<file path="src/rtl/bus_receiver_if.sv">
// Bus receiver ports: tri-state bus capture side, FIFO read handshake, status and sticky error flags.
// The slave modport is the receiver; the master modport is the bus/controller/consumer environment.
interface bus_receiver_if #(
    parameter int WIDTH = 8,
    parameter int DEPTH = 4
);
    localparam int CW = $clog2(DEPTH) + 1;

    tri   [WIDTH-1:0] bus_data;
    logic             bus_en;
    logic             load;
    logic             clr_err;
    logic [WIDTH-1:0] rd_data;
    logic             rd_valid;
    logic             rd_ready;
    logic [CW-1:0]    count;
    logic             full;
    logic             err_nodrv;
    logic             err_ovf;
    logic             err_x;

    modport master (
        output bus_data,
        output bus_en,
        output load,
        output clr_err,
        output rd_ready,
        input  rd_data,
        input  rd_valid,
        input  count,
        input  full,
        input  err_nodrv,
        input  err_ovf,
        input  err_x
    );

    modport slave (
        input  bus_data,
        input  bus_en,
        input  load,
        input  clr_err,
        input  rd_ready,
        output rd_data,
        output rd_valid,
        output count,
        output full,
        output err_nodrv,
        output err_ovf,
        output err_x
    );
endinterface

</file>
<file path="src/rtl/bus_receiver.sv">
// Samples the shared tri-state bus on a qualified load strobe into a small FIFO read via valid/ready.
// Optional X/Z capture check on the bus word is enabled by defining BUS_XCHK_EN.
module bus_receiver #(
    parameter int WIDTH = 8,
    parameter int DEPTH = 4
) (
    input logic           clk,
    input logic           rst,
    bus_receiver_if.slave bus
);
    localparam int PW = $clog2(DEPTH);
    localparam int CW = PW + 1;

    logic [WIDTH-1:0] mem_q [DEPTH];
    logic [PW-1:0]    wrPtr_q, wrPtr_d;
    logic [PW-1:0]    rdPtr_q, rdPtr_d;
    logic [CW-1:0]    count_q, count_d;
    logic             errNodrv_q, errNodrv_d;
    logic             errOvf_q, errOvf_d;

    logic empty;
    logic full;
    logic capture;
    logic rd;
    logic wr;

    // A full FIFO still accepts a write when the same edge pops the head.
    assign empty   = (count_q == '0);
    assign full    = (count_q == CW'(DEPTH));
    assign capture = bus.load && bus.bus_en;
    assign rd      = !empty && bus.rd_ready;
    assign wr      = capture && (!full || rd);

    always_comb begin
        wrPtr_d = wrPtr_q;
        rdPtr_d = rdPtr_q;
        count_d = count_q;
        if (wr) wrPtr_d = wrPtr_q + PW'(1);
        if (rd) rdPtr_d = rdPtr_q + PW'(1);
        case ({wr, rd})
            2'b10:   count_d = count_q + CW'(1);
            2'b01:   count_d = count_q - CW'(1);
            default: count_d = count_q;
        endcase
        // Set condition overrides a simultaneous clear.
        errNodrv_d = (errNodrv_q && !bus.clr_err) || (bus.load && !bus.bus_en);
        errOvf_d   = (errOvf_q && !bus.clr_err) || (capture && full && !rd);
    end

    always_ff @(posedge clk or posedge rst) begin
        if (rst) begin
            wrPtr_q    <= '0;
            rdPtr_q    <= '0;
            count_q    <= '0;
            errNodrv_q <= 1'b0;
            errOvf_q   <= 1'b0;
        end else begin
            wrPtr_q    <= wrPtr_d;
            rdPtr_q    <= rdPtr_d;
            count_q    <= count_d;
            errNodrv_q <= errNodrv_d;
            errOvf_q   <= errOvf_d;
        end
    end

    // Storage is deliberately left unreset; occupancy alone decides what is valid.
    always_ff @(posedge clk) begin
        if (wr) mem_q[wrPtr_q] <= bus.bus_data;
    end

`ifdef BUS_XCHK_EN
    logic errX_q, errX_d;

    always_comb begin
        errX_d = (errX_q && !bus.clr_err) || (wr && ((^bus.bus_data) === 1'bx));
    end

    always_ff @(posedge clk or posedge rst) begin
        if (rst) errX_q <= 1'b0;
        else     errX_q <= errX_d;
    end

    assign bus.err_x = errX_q;
`else
    assign bus.err_x = 1'b0;
`endif

    assign bus.rd_data   = mem_q[rdPtr_q];
    assign bus.rd_valid  = !empty;
    assign bus.count     = count_q;
    assign bus.full      = full;
    assign bus.err_nodrv = errNodrv_q;
    assign bus.err_ovf   = errOvf_q;
endmodule

</file>
<file path="src/flat_wrapper.sv">
// flat-port wrapper written by rule: the top's interface ports become plain ports
module bus_receiver_flat 
#(
    parameter int WIDTH = 8,
    parameter int DEPTH = 4
)
  (clk, rst, bus_bus_data, bus_bus_en, bus_load, bus_clr_err, bus_rd_ready, bus_rd_data, bus_rd_valid, bus_count, bus_full, bus_err_nodrv, bus_err_ovf, bus_err_x);
  bus_receiver_if #(.WIDTH(WIDTH), .DEPTH(DEPTH)) bus_i ();
  input logic clk;
  input logic rst;
  input wire logic [$bits(bus_i.bus_data)-1:0] bus_bus_data;
  input wire logic [$bits(bus_i.bus_en)-1:0] bus_bus_en;
  input wire logic [$bits(bus_i.load)-1:0] bus_load;
  input wire logic [$bits(bus_i.clr_err)-1:0] bus_clr_err;
  input wire logic [$bits(bus_i.rd_ready)-1:0] bus_rd_ready;
  output wire logic [$bits(bus_i.rd_data)-1:0] bus_rd_data;
  output wire logic [$bits(bus_i.rd_valid)-1:0] bus_rd_valid;
  output wire logic [$bits(bus_i.count)-1:0] bus_count;
  output wire logic [$bits(bus_i.full)-1:0] bus_full;
  output wire logic [$bits(bus_i.err_nodrv)-1:0] bus_err_nodrv;
  output wire logic [$bits(bus_i.err_ovf)-1:0] bus_err_ovf;
  output wire logic [$bits(bus_i.err_x)-1:0] bus_err_x;
  assign bus_i.bus_data = bus_bus_data;
  assign bus_i.bus_en = bus_bus_en;
  assign bus_i.load = bus_load;
  assign bus_i.clr_err = bus_clr_err;
  assign bus_i.rd_ready = bus_rd_ready;
  assign bus_rd_data = bus_i.rd_data;
  assign bus_rd_valid = bus_i.rd_valid;
  assign bus_count = bus_i.count;
  assign bus_full = bus_i.full;
  assign bus_err_nodrv = bus_i.err_nodrv;
  assign bus_err_ovf = bus_i.err_ovf;
  assign bus_err_x = bus_i.err_x;
  bus_receiver #(.WIDTH(WIDTH), .DEPTH(DEPTH)) u_core (.clk(clk), .rst(rst), .bus(bus_i));
endmodule
</file>
<file path="config.mk">
export PLATFORM = asap7
export DESIGN_NAME = bus_receiver_flat
export DESIGN_NICKNAME = d
export VERILOG_FILES = /design/src/rtl/bus_receiver_if.sv /design/src/rtl/bus_receiver.sv /design/src/flat_wrapper.sv
export SDC_FILE = /design/constraint.sdc
export NUM_CORES = 1
export LEC_CHECK = 0
export BUFFER_PORTS_ARGS = -buffer_cell BUFx4_ASAP7_75t_R
export CORE_ASPECT_RATIO = 1.75
export CORE_MARGIN = 2.5
export CORE_UTILIZATION = 35
export CORNER = BC
export CTS_BUF_LIST = BUFx16f_ASAP7_75t_R
export CTS_CLUSTER_SIZE = 20
export DETAILED_ROUTE_END_ITERATION = 8
export PLACE_DENSITY_LB_ADDON = 0.1
export SLEW_MARGIN = 5
export SYNTH_ARGS = -nofsm -noshare
export SYNTH_HDL_FRONTEND = slang
export SYNTH_SLANG_ARGS = --single-unit
</file>
<file path="constraint.sdc">
# times in ps, capacitances in fF
create_clock -name clk -period 418 [get_ports clk]
set_input_delay 41.8 -clock clk [delete_from_list [all_inputs] [get_ports clk]]
set_output_delay 41.8 -clock clk [all_outputs]
set_load 0.5 [all_outputs]
</file>
Yosys cells after proc, flatten, opt, wreduce, memory -nomap -nowiden
Memory sizes are Yosys's and may differ from the RTL's.
Cells that the tools add are included.
{ "totals": {"regBits": 9, "latchBits": 0, "ramBits": 32, "rom_bits": 0, "input_bits": 14, "out_inout_bits": 16, "n_memories": 1} }
{ "mem_list": {"columns": ["name", "words", "width", "rd", "rd_clocked_by_memory_dff", "wr", "line_no", "rtl"], "rows": [
  ["u_core.mem_q", 4, 8, 1, 0, 1, "bus_receiver.sv:14", "logic [WIDTH-1:0] mem_q [DEPTH];"]
]} }
{ "op_classes": {"addsub": 4, "multipliers": 0, "n_div": 0, "magnitude_cmp": 0, "eq_ne": 3, "shifts": 0, "n_mux": 3, "n_bitwise": 0, "n_reduce_logical": 18} }
{ "op_table": {"columns": ["cell", "n"], "rows": [
  ["$logic_and A1 B1 Y1", 8],
  ["$pmux W3 S2", 1],
  ["$logic_not A1 Y1", 5],
  ["$add A2 B1 Y2 const B", 2],
  ["$add A3 B1 Y3 const B", 1],
  ["$eq A3 B3 Y1 const B", 1],
  ["$logic_not A3 Y1", 1],
  ["$logic_or A1 B1 Y1", 3],
  ["$sub A3 B1 Y3 const B", 1],
  ["$eq A2 B1 Y1 const B", 1],
  ["$eq A2 B2 Y1 const B", 1],
  ["$mux W1", 2],
  ["$reduce_bool A2 Y1", 1]
]} }

Depth between registers and ports, before layout
Gate-level depths: netlist of the first run.
{ "depth": {"word_depth": 7, "mapped_depth": 7} }

Worst setup path before layout of the first run
Ideal clock, no wire load.
{ "synth_path": {"kind": "reg2out", "start": "reg u_core.rdPtr_q[1]", "end": "out bus_rd_data[5]", "arrival_ps": 133.0, "path_slack_ps": 243.2, "stages_incl_launch_ff": 6, "path_buffers": 2, "path_cell_list": "DFFASRHQNx1 -> BUFx2 -> BUFx2 -> NAND2x1 -> OA211x2 -> AO21x1"} }
{ "synth_via": {"elab_chain_cells": 1} }
{ "synth_rtl": {"columns": ["element", "line_no", "rtl"], "rows": [
  ["start, declared", "bus_receiver.sv:16", "logic [PW-1:0] rdPtr_q, rdPtr_d;"],
  ["start signal, assigned", "bus_receiver.sv:59", "rdPtr_q <= rdPtr_d;"],
  ["$mem_v2 Z4 W8", null, null],
  ["end, declared", "flat_wrapper.sv:16", "output wire logic [$bits(bus_i.rd_data)-1:0] bus_rd_data;"]
]} }
Every way passes these cells.

Final worst setup path of the first run
{ "layout_path": {"start": "reg u_core.rdPtr_q[1]", "end": "out bus_rd_data[4]"} }
The elaborated chain is that of the path after synthesis.

==> results of run 1 <==
## cells in the mapped netlist
| master | n | share of area, % |
|---|---|---|
| OR3x1_ASAP7_75t_R | 5 | 1.5 |
| NOR2x1_ASAP7_75t_R | 1 | 0.30 |
| NAND2x2_ASAP7_75t_R | 1 | 0.49 |
| AO21x1_ASAP7_75t_R | 26 | 7.7 |
| AND3x1_ASAP7_75t_R | 26 | 7.7 |
| OAI22x1_ASAP7_75t_R | 2 | 0.99 |
| OA21x2_ASAP7_75t_R | 16 | 5.5 |
| DFFASRHQNx1_ASAP7_75t_R | 9 | 12 |
| DFFHQNx1_ASAP7_75t_R | 32 | 32 |
| AND4x1_ASAP7_75t_R | 3 | 1.0 |
| OR4x1_ASAP7_75t_R | 1 | 0.35 |
| OAI21x1_ASAP7_75t_R | 1 | 0.39 |
| BUFx3_ASAP7_75t_R | 3 | 0.89 |
| BUFx2_ASAP7_75t_R | 7 | 1.7 |
| AND2x2_ASAP7_75t_R | 2 | 0.59 |
| XNOR2x2_ASAP7_75t_R | 3 | 1.6 |
| BUFx6f_ASAP7_75t_R | 1 | 0.49 |
| TIELOx1_ASAP7_75t_R | 1 | 0.15 |
| AO21x2_ASAP7_75t_R | 9 | 3.1 |
| INVx1_ASAP7_75t_R | 36 | 5.3 |
| NAND2x1_ASAP7_75t_R | 31 | 9.2 |
| AND2x4_ASAP7_75t_R | 1 | 0.49 |
| OA211x2_ASAP7_75t_R | 13 | 5.1 |
| OR2x2_ASAP7_75t_R | 2 | 0.59 |
| TIEHIx1_ASAP7_75t_R | 1 | 0.15 |
| BUFx12f_ASAP7_75t_R | 1 | 0.89 |
| XOR2x2_ASAP7_75t_R | 1 | 0.54 |
## layout make-up
class,count,area [sq um],area share (%)
inverters,36,1.57,4.39
clock inverters,2,0.117,0.325
multi-input cells,144,14.0,38.9
clock buffers,5,1.60,4.47
well taps,88,2.57,7.16
repair buffers,28,2.86,7.97
tie cells,10,0.437,1.22
flip-flops and latches,41,12.7,35.5
## metal layers
metal	track usage (%)	vias to the layer above
M5	1.69	0
M2	6.86	1125
M4	2.14	20
M6	0	0
M7	0	-
M1	-	826
M3	7.97	62
## power by group through the flow
stage               Clock (mW)  Combinational, mW  Sequential [mW]
finish                   0.169              0.365            0.346
global route             0.176              0.388            0.352
CTS                      0.172              0.372            0.347
detailed placement           0              0.370            0.350
global placement             0              0.370            0.350
floorplan                    0              0.317            0.311
## cell families (layout without fill, tap and decap cells)
| family | after synthesis | count (layout) | synth area share (%) |
|---|---|---|---|
| AOI/OAI and AO/OA | 67 | 67 | 22.9 |
| xor gates and xnor gates | 4 | 4 | 2.17 |
| buffers and inverters | 48 | 71 | 9.33 |
| DFF | 41 | 41 | 43.1 |
| other | 2 | 10 | 0.296 |
| and+or+nand+nor | 73 | 73 | 22.2 |
## critical path: stages, from the launching register on
cell	delay, ps
DFFASRHQNx1_ASAP7_75t_R	118
OA211x2_ASAP7_75t_R	53
AO21x1_ASAP7_75t_R	17
BUFx4_ASAP7_75t_R	18
## registers in the layout, summed over array words and instances, names as in the netlist
name                  cells
u_core.bus.err_ovf        1
u_core.wrPtr_q            2
u_core.bus.err_nodrv      1
u_core.mem_q             32
u_core.rdPtr_q            2
u_core.bus.count          3
## worst max path at each step
stage	to	slack, ps	depth (start not counted)
2_1_floorplan	bus_rd_data[5]	243	5
3_3_place_gp	bus_rd_data[2]	167	3
3_5_place_dp	bus_rd_data[4]	166	3
4_1_cts	bus_rd_data[4]	131	3
5_1_grt	bus_rd_data[4]	121	3
6_report	bus_rd_data[4]	129	3
## metrics by stage
| stage | hold WS [ps] | cells | setup slack [ps] |
|---|---|---|---|
| 2_1_floorplan | 35.9 | 243 | 243 |
| 5_1_grt | 20.8 | 354 | 121 |
| 4_1_cts | 19.3 | 354 | 131 |
| 3_3_place_gp | 38.8 | 347 | 167 |
| 3_5_place_dp | 38.9 | 347 | 166 |
| 6_report | 20.7 | 354 | 129 |
==> impl_metrics.csv, run 1 <==
group,metric,value,unit
sta,setup_viol_count_final,0,
clock_tree,cts_buffer_depth,2,
global_routing,groute.usage.overall,3.84,%
placement,port_buffers,28,
synth,synth_area,29.5,sq um
cells_and_area,drive_above_1_share,30.8,%
global_routing,global_route.overflow_total,0,
drt,wl_per_cell,1.79,um
critical_path,critical_path_class,"register to output port",
floorplanning,vertical_die_dimension,17.2,um
global_routing,grt_pass1_vias,1936,
sta,final_max_slew_viol_count,0,
worst_hold_path,worstHoldPathType,"primary input to register",
drt,detailroute.wirelength.m3,333,um
cells_and_area,layout.cells.most_common,"INVx1_ASAP7_75t_R",
clock_tree,htree_num_levels,2,
power_and_ir_drop,internal_power,0.611,mW
worst_hold_path,min_from,"bus_clr_err",
global_routing,grt_max_degree,34,
placement,globalplace.congestion,0.516,
cells_and_area,layout.cells.most_common_list,"INVx1_ASAP7_75t_R (37), DFFHQNx1_ASAP7_75t_R (32), NAND2x1_ASAP7_75t_R (31), BUFx4_ASAP7_75t_R (28)",
drt,drtPass1Iterations,2,
power_and_ir_drop,switching_power,0.269,mW
global_routing,grt_first_pass_wirelength,982,um
clock_tree,cts_resized,0,
sta,timing_hold_violations_final,0,
synth,count_of_distinct_cell_types_in_the_synthesized_netlist,27,
critical_path,reg2reg_launch_point,"u_core.wrPtr_q[1]$_DFFE_PP0P_",
critical_path,ff2ff_path_depth,3,
placement,hpwl,458,um
sta,post-route-min-period,289,ps
sta,fmaxAchievable,3470,MHz
drt,dr_wl_m4,49,um
clock_tree,cts_tree,"done",
power_and_ir_drop,power_per_cell_area,24600,nW/um^2
power_and_ir_drop,power_frac_comb,41.5,%
sta,fin_skew,1.94,ps
critical_path,worstPathRequired,376,ps
critical_path,ff_to_ff_end,"u_core.mem_q[3][7]$_DFFE_PP_",
floorplanning,design.die.area,205,sq um
synth,synth-warning-count,1,
worst_hold_path,worstHoldEndpoint,"u_core.bus.err_ovf$_DFF_PP0_",
clock_tree,cts_post_setup_buffers_inserted,0,
critical_path,endpoint_kind_of_the_worst_setup_timing_path,"output port",
power_and_ir_drop,p_clk_share,19.2,%
drt,vias_per_cell,5.74,
power_and_ir_drop,p_seq_share,39.3,%
critical_path,r2r_setup_slack,199,ps
cells_and_area,layout_overhead_on_the_synthesized_area,21.4,%
critical_path,setup.worst_path.start,"u_core.rdPtr_q[1]$_DFFE_PP0P_",
sta,min_period_over_period,69.0,%
drt,wl_m2,221,um
flow_run,maxCapViolations,0,
synth,synth.yosys.seq_area_share,43.1,%
sta,slew_headroom,33.8,%
synth,ys_seq_elements,41,
clock_tree,path_clk_slew,8,ps
clock_tree,cts.sinks,41,
cells_and_area,final_area,35.9,sq um
floorplanning,die_width,11.9,um
cells_and_area,fillCellCount,460,
status,outcome,"completed",
drt,totalWireLength,632,um
power_and_ir_drop,post-layout-total-power,0.880,mW
drt,detailedRoute.firstIterationViolations,54,
power_and_ir_drop,power.share.switching,30.6,%
power_and_ir_drop,irDropWorstVdd,4.32,mV
placement,postPlaceCellArea,34.1,sq um
power_and_ir_drop,power.static_leakage,20.3,nW
floorplanning,start_util,36.3,%
drt,drc_viols,0,
sta,timing_worst_slew_pin_value,212,ps
drt,route.vias.total,2033,
drt,maxUsedRoutingLayer,"M5",
drt,final_antenna_net_count,0,
cells_and_area,n_antenna_cell,0,
clock_tree,postCtsHoldBufs,0,
worst_hold_path,whs_path_depth,2,
floorplanning,design.core.area,81.5,sq um
synth,avgSynthCellArea,0.126,sq um
synth,netlist_instances,235,
clock_tree,tritoncts.num_buffers,5,
critical_path,worst-endpoint-arrival,247,ps
clock_tree,root_buffer,"BUFx16f_ASAP7_75t_R",
critical_path,worst_setup_path_start_kind,"register",
clock_tree,worstSkewPairLatency,32,ps
critical_path,critPathMaxFanout,33,
floorplanning,std_cell_rows,44,
floorplanning,top_level_ports,30,
sta,grt_setup_unrepaired,"no",
cells_and_area,core_occupancy_in_the_finished_layout,44.0,%
sta,setup-tns-final,0,ps
cells_and_area,final_nets,280,
No activity file was read; power rests on OpenSTA's default activity.
==> inputs of run 2 (changes only) <==
clock period = 250 ps   (was 418 ps; I/O delays follow)
==> run 2 against run 1 <==
First-iteration DRC count down 13%. Clock power up 67%. Via count is 0.54% higher. Sequential share of layout area down 0.33 points. Worst setup slack got worse by 88 ps. Clock skew about the same. Die area is the same. Non-clock buffer count up 4. Combinational power increased by 82%. Global-route usage up 0.11 points. Critical path depth rose by 2.
==> impl_metrics.csv, run 2 (synthesized netlist as in run 1, its figures left out) <==
group,metric,value,unit
sta,setup-tns-final,0,ps
sta,setup_viol_count_final,0,
clock_tree,postCtsHoldBufs,0,
global_routing,groute.usage.overall,3.95,%
cells_and_area,fillCellCount,448,
sta,slew_headroom,65.1,%
sta,fin_skew,1.96,ps
sta,timing_hold_violations_final,0,
drt,vias_per_cell,5.71,
critical_path,endpoint_kind_of_the_worst_setup_timing_path,"output port",
floorplanning,start_util,36.3,%
sta,fmaxAchievable,4780,MHz
status,outcome,"completed",
drt,wl_per_cell,1.77,um
global_routing,routing_usage_on_m3,8.10,%
floorplanning,vertical_die_dimension,17.2,um
cells_and_area,drive_above_1_share,31.9,%
floorplanning,design.die.area,205,sq um
drt,drc_viols,0,
flow_run,maxCapViolations,0,
clock_tree,root_buffer,"BUFx16f_ASAP7_75t_R",
drt,detailedRoute.firstIterationViolations,47,
clock_tree,cts_resized,0,
global_routing,m4_track_demand_over_resource,1.90,%
floorplanning,design.core.area,81.5,sq um
sta,post-route-min-period,209,ps
critical_path,critical_path_class,"register to output port",
floorplanning,top_level_ports,30,
clock_tree,htree_num_levels,2,
critical_path,worst-endpoint-arrival,184,ps
cells_and_area,layout_overhead_on_the_synthesized_area,22.5,%
clock_tree,cts_tree,"done",
critical_path,critical-path-slowest-cell,"DFFASRHQNx1_ASAP7_75t_R",
drt,drtPass1Iterations,3,
power_and_ir_drop,power.static_leakage,20.6,nW
critical_path,max_stage_delay_on_crit_path,42,ps
global_routing,global_route.overflow_total,0,
sta,min_period_over_period,83.6,%
cells_and_area,largest_register_ffs,32,
clock_tree,cts.sinks,41,
drt,final_antenna_net_count,0,
placement,port_buffers,28,
clock_tree,worstSkewPairLatency,32,ps
power_and_ir_drop,irDropWorstVdd,8.71,mV
critical_path,critPathMaxFanout,24,
sta,timing_worst_slew_pin_value,112,ps
floorplanning,die_width,11.9,um
clock_tree,tritoncts.num_buffers,5,
global_routing,grt.m2_usage,7.60,%
clock_tree,cts_buffer_depth,2,
worst_hold_path,worstHoldPathType,"primary input to register",
floorplanning,std_cell_rows,44,
sta,final_max_slew_viol_count,0,
global_routing,grt_pass1_vias,1950,
global_routing,grt_max_degree,25,
placement,globalplace.congestion,0.508,
critical_path,worst_setup_path_start_kind,"register",
placement,hpwl,491,um
cells_and_area,layout.cells.most_common,"INVx1_ASAP7_75t_R",
cells_and_area,layout.cells.most_common_list,"INVx1_ASAP7_75t_R (37), DFFHQNx1_ASAP7_75t_R (32), NAND2x1_ASAP7_75t_R (31), BUFx4_ASAP7_75t_R (28)",
cells_and_area,final_nets,284,
drt,route.vias.total,2044,
critical_path,worstPathRequired,225,ps
global_routing,grt_first_pass_wirelength,1010,um
drt,totalWireLength,634,um
sta,hold_slack,3.99,ps
clock_tree,path_clk_slew,8,ps
cells_and_area,n_antenna_cell,0,
clock_tree,cts_post_setup_buffers_inserted,0,
global_routing,grt_most_used_layer,"M3",
cells_and_area,top_reg_by_flops,"u_core.mem_q",
power_and_ir_drop,power_per_cell_area,40900,nW/um^2
sta,grt_setup_unrepaired,"no",
critical_path,critical_path.cell_chain,"BUFx3 -> NAND2x1 -> OA211x2 -> AO21x1 -> BUFx4",
## run 2: critical path: cells and delay by family, from the launching register on
family / cells / cell delay [ps]
AND/OR/NAND/NOR: 1 / 9
AO/OA/AOI/OAI: 2 / 42
buffers and inverters: 2 / 49
flip-flops: 1 / 42
## run 2: metrics by stage
stage | worst slack [ps] | area (sq um) | power, mW | std cells | utilization [%]
finish | 41.0 | 36.2 | 1.48 | 358 | 44.4
global route | 34.6 | 36.2 | 1.54 | 358 | 44.4
detailed placement | 54.7 | 34.5 | 1.21 | 351 | 42.3
global placement | 58.1 | 34.5 | 1.21 | 351 | 42.3
CTS | 40.7 | 36.2 | 1.50 | 358 | 44.4
floorplan | 79.5 | 29.9 | 1.05 | 243 | -
## run 2: final timing paths
| kind | from | to | slack, ps | depth (start not counted) |
|---|---|---|---|---|
| worst max register to register | u_core.bus.count[2]$_DFFE_PP0P_ | u_core.mem_q[3][7]$_DFFE_PP_ | 57 | 4 |
| worst min-delay path | bus_clr_err | u_core.bus.err_ovf$_DFF_PP0_ | 4 | 2 |
| min in group asynchronous | rst | u_core.rdPtr_q[1]$_DFFE_PP0P_ | 10 | 2 |
| worst min register to register | u_core.bus.err_nodrv$_DFF_PP0_ | u_core.bus.err_nodrv$_DFF_PP0_ | 39 | 1 |
| worst max-delay path | u_core.rdPtr_q[1]$_DFFE_PP0P_ | bus_rd_data[3] | 41 | 5 |
| max in group asynchronous | rst | u_core.bus.count[1]$_DFFE_PP0P_ | 228 | 2 |
## run 2: area by class of cell
type / instances / area, sq um / area share [%]
repair buffers: 32 / 3.21 / 8.86
tie cells: 10 / 0.437 / 1.21
clock buffers: 5 / 1.60 / 4.43
well taps: 88 / 2.57 / 7.09
multi-input cells: 144 / 14.0 / 38.6
flip-flops and latches: 41 / 12.7 / 35.2
clock inverters: 2 / 0.102 / 0.282
inverters: 36 / 1.57 / 4.35
## run 2: power by group
group	internal, mW	total [mW]	leakage (nW)	switching, mW
logic	0.390	0.663	13.0	0.273
registers	0.451	0.535	5.92	0.0843
clock network	0.184	0.283	1.68	0.0990
total	1.03	1.48	20.6	0.456
## run 2: routing by layer
layer	up-vias	wire length (um)
M1	834	-
M2	1107	231
M3	80	324
M4	23	52
M5	0	25
M7	-	0
M6	0	0
==> inputs of run 3 (changes only) <==
ABC_AREA = 1   (was not set)
clock period = 201 ps   (was 250 ps; I/O delays follow)
==> run 3 against run 2 <==
Sequential power up 29%. Worst setup slack worse by 30 ps. Largest power group unchanged. Highest routed layer unchanged. Sequential cell count unchanged. Critical path type unchanged.
==> impl_metrics.csv, run 3 <==
group,metric,value,unit
cells_and_area,final_area,35.5,sq um
sta,timing_worst_slew_pin_value,60.2,ps
floorplanning,start_util,36.0,%
sta,fmaxAchievable,5270,MHz
synth,ys_seq_elements,41,
synth,avgSynthCellArea,0.136,sq um
clock_tree,root_buffer,"BUFx16f_ASAP7_75t_R",
synth,netlist_instances,205,
global_routing,global_route.overflow_total,0,
cells_and_area,layout_overhead_on_the_synthesized_area,27.0,%
power_and_ir_drop,post-layout-total-power,1.86,mW
drt,vias_per_cell,5.28,
floorplanning,design.core.area,77.7,sq um
floorplanning,die_width,11.8,um
critical_path,endpoint_kind_of_the_worst_setup_timing_path,"output port",
clock_tree,path_clk_slew,9,ps
synth,async_reset_ff_share,22.0,%
power_and_ir_drop,power_per_cell_area,52300,nW/um^2
clock_tree,tritoncts.num_buffers,5,
sta,grt_setup_unrepaired,"no",
synth,synth_top_cell_area_share,33.4,%
global_routing,grt_max_degree,17,
floorplanning,vertical_die_dimension,16.8,um
global_routing,grt_first_pass_wirelength,848,um
drt,detailedRoute.firstIterationViolations,20,
critical_path,critical_path.cell_chain,"INVx1 -> BUFx6f -> AO21x1 -> AO21x1 -> NAND2x1 -> BUFx4",
sta,timing_hold_violations_final,0,
critical_path,critical-path-slowest-cell,"DFFASRHQNx1_ASAP7_75t_R",
sta,fin_skew,2.03,ps
cells_and_area,drive_above_1_share,28.9,%
worst_hold_path,worstHoldPathType,"primary input to asynchronous set/reset pin",
critical_path,worst_setup_path_start_kind,"register",
synth,synth_largest_area_cell,"DFFHQNx1_ASAP7_75t_R",
cells_and_area,n_antenna_cell,0,
drt,drc_viols,0,
cells_and_area,core_occupancy_in_the_finished_layout,45.6,%
power_and_ir_drop,irDropWorstVdd,10.4,mV
drt,final_antenna_net_count,0,
critical_path,worst-endpoint-arrival,170,ps
cells_and_area,final_nets,262,
clock_tree,postCtsHoldBufs,0,
placement,hpwl,406,um
sta,setup_viol_count_final,0,
synth,synth_common_cells,"AO21x1_ASAP7_75t_R (33), NAND2x1_ASAP7_75t_R (33), DFFHQNx1_ASAP7_75t_R (32)",
global_routing,groute.usage.overall,3.46,%
placement,postPlaceCellArea,33.5,sq um
sta,min_period_over_period,94.4,%
critical_path,critPathMaxFanout,16,
cells_and_area,top_reg_by_flops,"u_core.mem_q",
sta,slew_headroom,81.2,%
clock_tree,cts.sinks,41,
drt,wl_per_cell,1.58,um
cells_and_area,layout.cells.most_common_list,"AO21x1_ASAP7_75t_R (33), NAND2x1_ASAP7_75t_R (32), DFFHQNx1_ASAP7_75t_R (32), BUFx4_ASAP7_75t_R (28)",
critical_path,max_stage_delay_on_crit_path,42,ps
floorplanning,std_cell_rows,43,
floorplanning,design.die.area,198,sq um
global_routing,grt_pass1_vias,1717,
drt,detailroute.wirelength.m3,268,um
synth,synthFlopType,"DFFHQNx1_ASAP7_75t_R",
clock_tree,worstSkewPairLatency,32,ps
drt,totalWireLength,530,um
synth,count_of_distinct_cell_types_in_the_synthesized_netlist,20,
sta,post-route-min-period,190,ps
sta,final_max_slew_viol_count,0,
synth,synth-warning-count,1,
clock_tree,cts_buffer_depth,2,
critical_path,critPathTopFamily,"buffers and inverters",
cells_and_area,largest_register_ffs,32,
placement,globalplace.congestion,0.510,
drt,maxUsedRoutingLayer,"M5",
cells_and_area,fillCellCount,439,
floorplanning,top_level_ports,30,
drt,route.vias.total,1769,
status,outcome,"completed",
drt,dr_wl_m4,47,um
clock_tree,cts_tree,"done",
clock_tree,htree_num_levels,2,
critical_path,critical_path_class,"register to output port",
synth,synth_area,28.0,sq um
placement,port_buffers,28,
critical_path,cp.buffers_inverters,3,
drt,wl_m2,181,um
critical_path,crit_path_frequent_cell,"AO21x1_ASAP7_75t_R",
sta,hold_slack,5.75,ps
flow_run,maxCapViolations,0,
synth,synth.yosys.seq_area_share,45.6,%
cells_and_area,layout.cells.most_common,"AO21x1_ASAP7_75t_R",
critical_path,worstPathRequired,181,ps
drt,drtPass1Iterations,3,
synth,synth.area.top_cells,"DFFHQNx1_ASAP7_75t_R (33%), DFFASRHQNx1_ASAP7_75t_R (12%), AO21x1_ASAP7_75t_R (10%), NAND2x1_ASAP7_75t_R (10%), AOI21x1_ASAP7_75t_R (7.1%)",
power_and_ir_drop,power.static_leakage,19.7,nW
==> run 3: cell count changes in the layout (fill, tap and decap cells not counted), sizes merged, moves of 4 or more <==
cell   delta
AND3     -26
AOI21    +17
BUF       +5
INV      -19
NOR2     +19
OA211    -13
OR3       -5
XOR2      +4
==> run 3: area by class of cell <==
type / instances / area, sq um / share of cell area (%)
Clock buffer: 5 / 1.60 / 4.52
Timing Repair Buffer: 37 / 3.76 / 10.6
Clock inverter: 3 / 0.131 / 0.370
Inverter: 16 / 0.700 / 1.97
Multi-Input combinational cell: 137 / 13.6 / 38.3
Tie cell: 10 / 0.437 / 1.23
Sequential cell: 41 / 12.7 / 35.9
Tap cell: 86 / 2.51 / 7.07
==> run 3: routing by layer <==
layer / GRT usage [%] / up-vias
M1: - / 739
M2: 5.95 / 952
M3: 7.00 / 56
M4: 2.04 / 22
M5: 1.95 / 0
M6: 0 / 0
M7: 0 / -
==> run 3: cell families (layout without fill, tap and decap cells) <==
| logic type | after synthesis | after routing | share of synthesized area, % |
|---|---|---|---|
| AOI/OAI and AO/OA | 71 | 71 | 25.4 |
| DFF | 41 | 41 | 45.6 |
| other | 2 | 10 | 0.313 |
| buffers and inverters | 25 | 61 | 5.63 |
| and+or+nand+nor | 61 | 61 | 20.2 |
| xor gates and xnor gates | 5 | 5 | 2.87 |
==> run 3: final timing paths <==
path / from / end / slack [ps] / cells past startpoint
setup reg to reg: u_core.bus.count[0]$_DFFE_PP0P_ / u_core.bus.count[0]$_DFFE_PP0P_ / 15 / 7
hold reg to reg: u_core.mem_q[3][1]$_DFFE_PP_ / u_core.mem_q[3][1]$_DFFE_PP_ / 36 / 1
max in group asynchronous: rst / u_core.bus.err_nodrv$_DFF_PP0_ / 183 / 2
hold / removal: rst / u_core.bus.count[0]$_DFFE_PP0P_ / 6 / 2
min in group clk: bus_load / u_core.bus.err_nodrv$_DFF_PP0_ / 8 / 2
setup / recovery: u_core.rdPtr_q[1]$_DFFE_PP0P_ / bus_rd_data[3] / 11 / 6
==> run 3: metrics by stage <==
step           std cells  TNS (ps)  worst slack (ps)
2_1_floorplan        213     -2.94             -2.94
3_3_place_gp         325     -9.58             -1.53
3_5_place_dp         325     -30.9             -4.27
4_1_cts              335         0              4.13
5_1_grt              335         0              2.69
6_report             335         0              11.3
==> run 3: what timing repair did <==
item,CTS,global route
endpoints found under the setup margin,9,8
resized for setup,0,3
pin swaps,1,0
setup buffers,2,0
endpoints found under the hold margin,0,0
==> run 3: worst register-to-register path: stages, from the launching register on <==
cell	delay, ps
DFFASRHQNx1_ASAP7_75t_R	52
NAND2x2_ASAP7_75t_R	23
NOR2x2_ASAP7_75t_R	13
AOI21x1_ASAP7_75t_R	12
BUFx6f_ASAP7_75t_R	17
NAND2x1_ASAP7_75t_R	12
AND2x2_ASAP7_75t_R	21
XOR2x2_ASAP7_75t_R	24
==> run 3: power breakdown <==
part | switching (mW) | leakage, nW | internal, mW
sequential | 0.115 | 5.62 | 0.574
combinational | 0.345 | 12.4 | 0.472
clock | 0.122 | 1.68 | 0.229
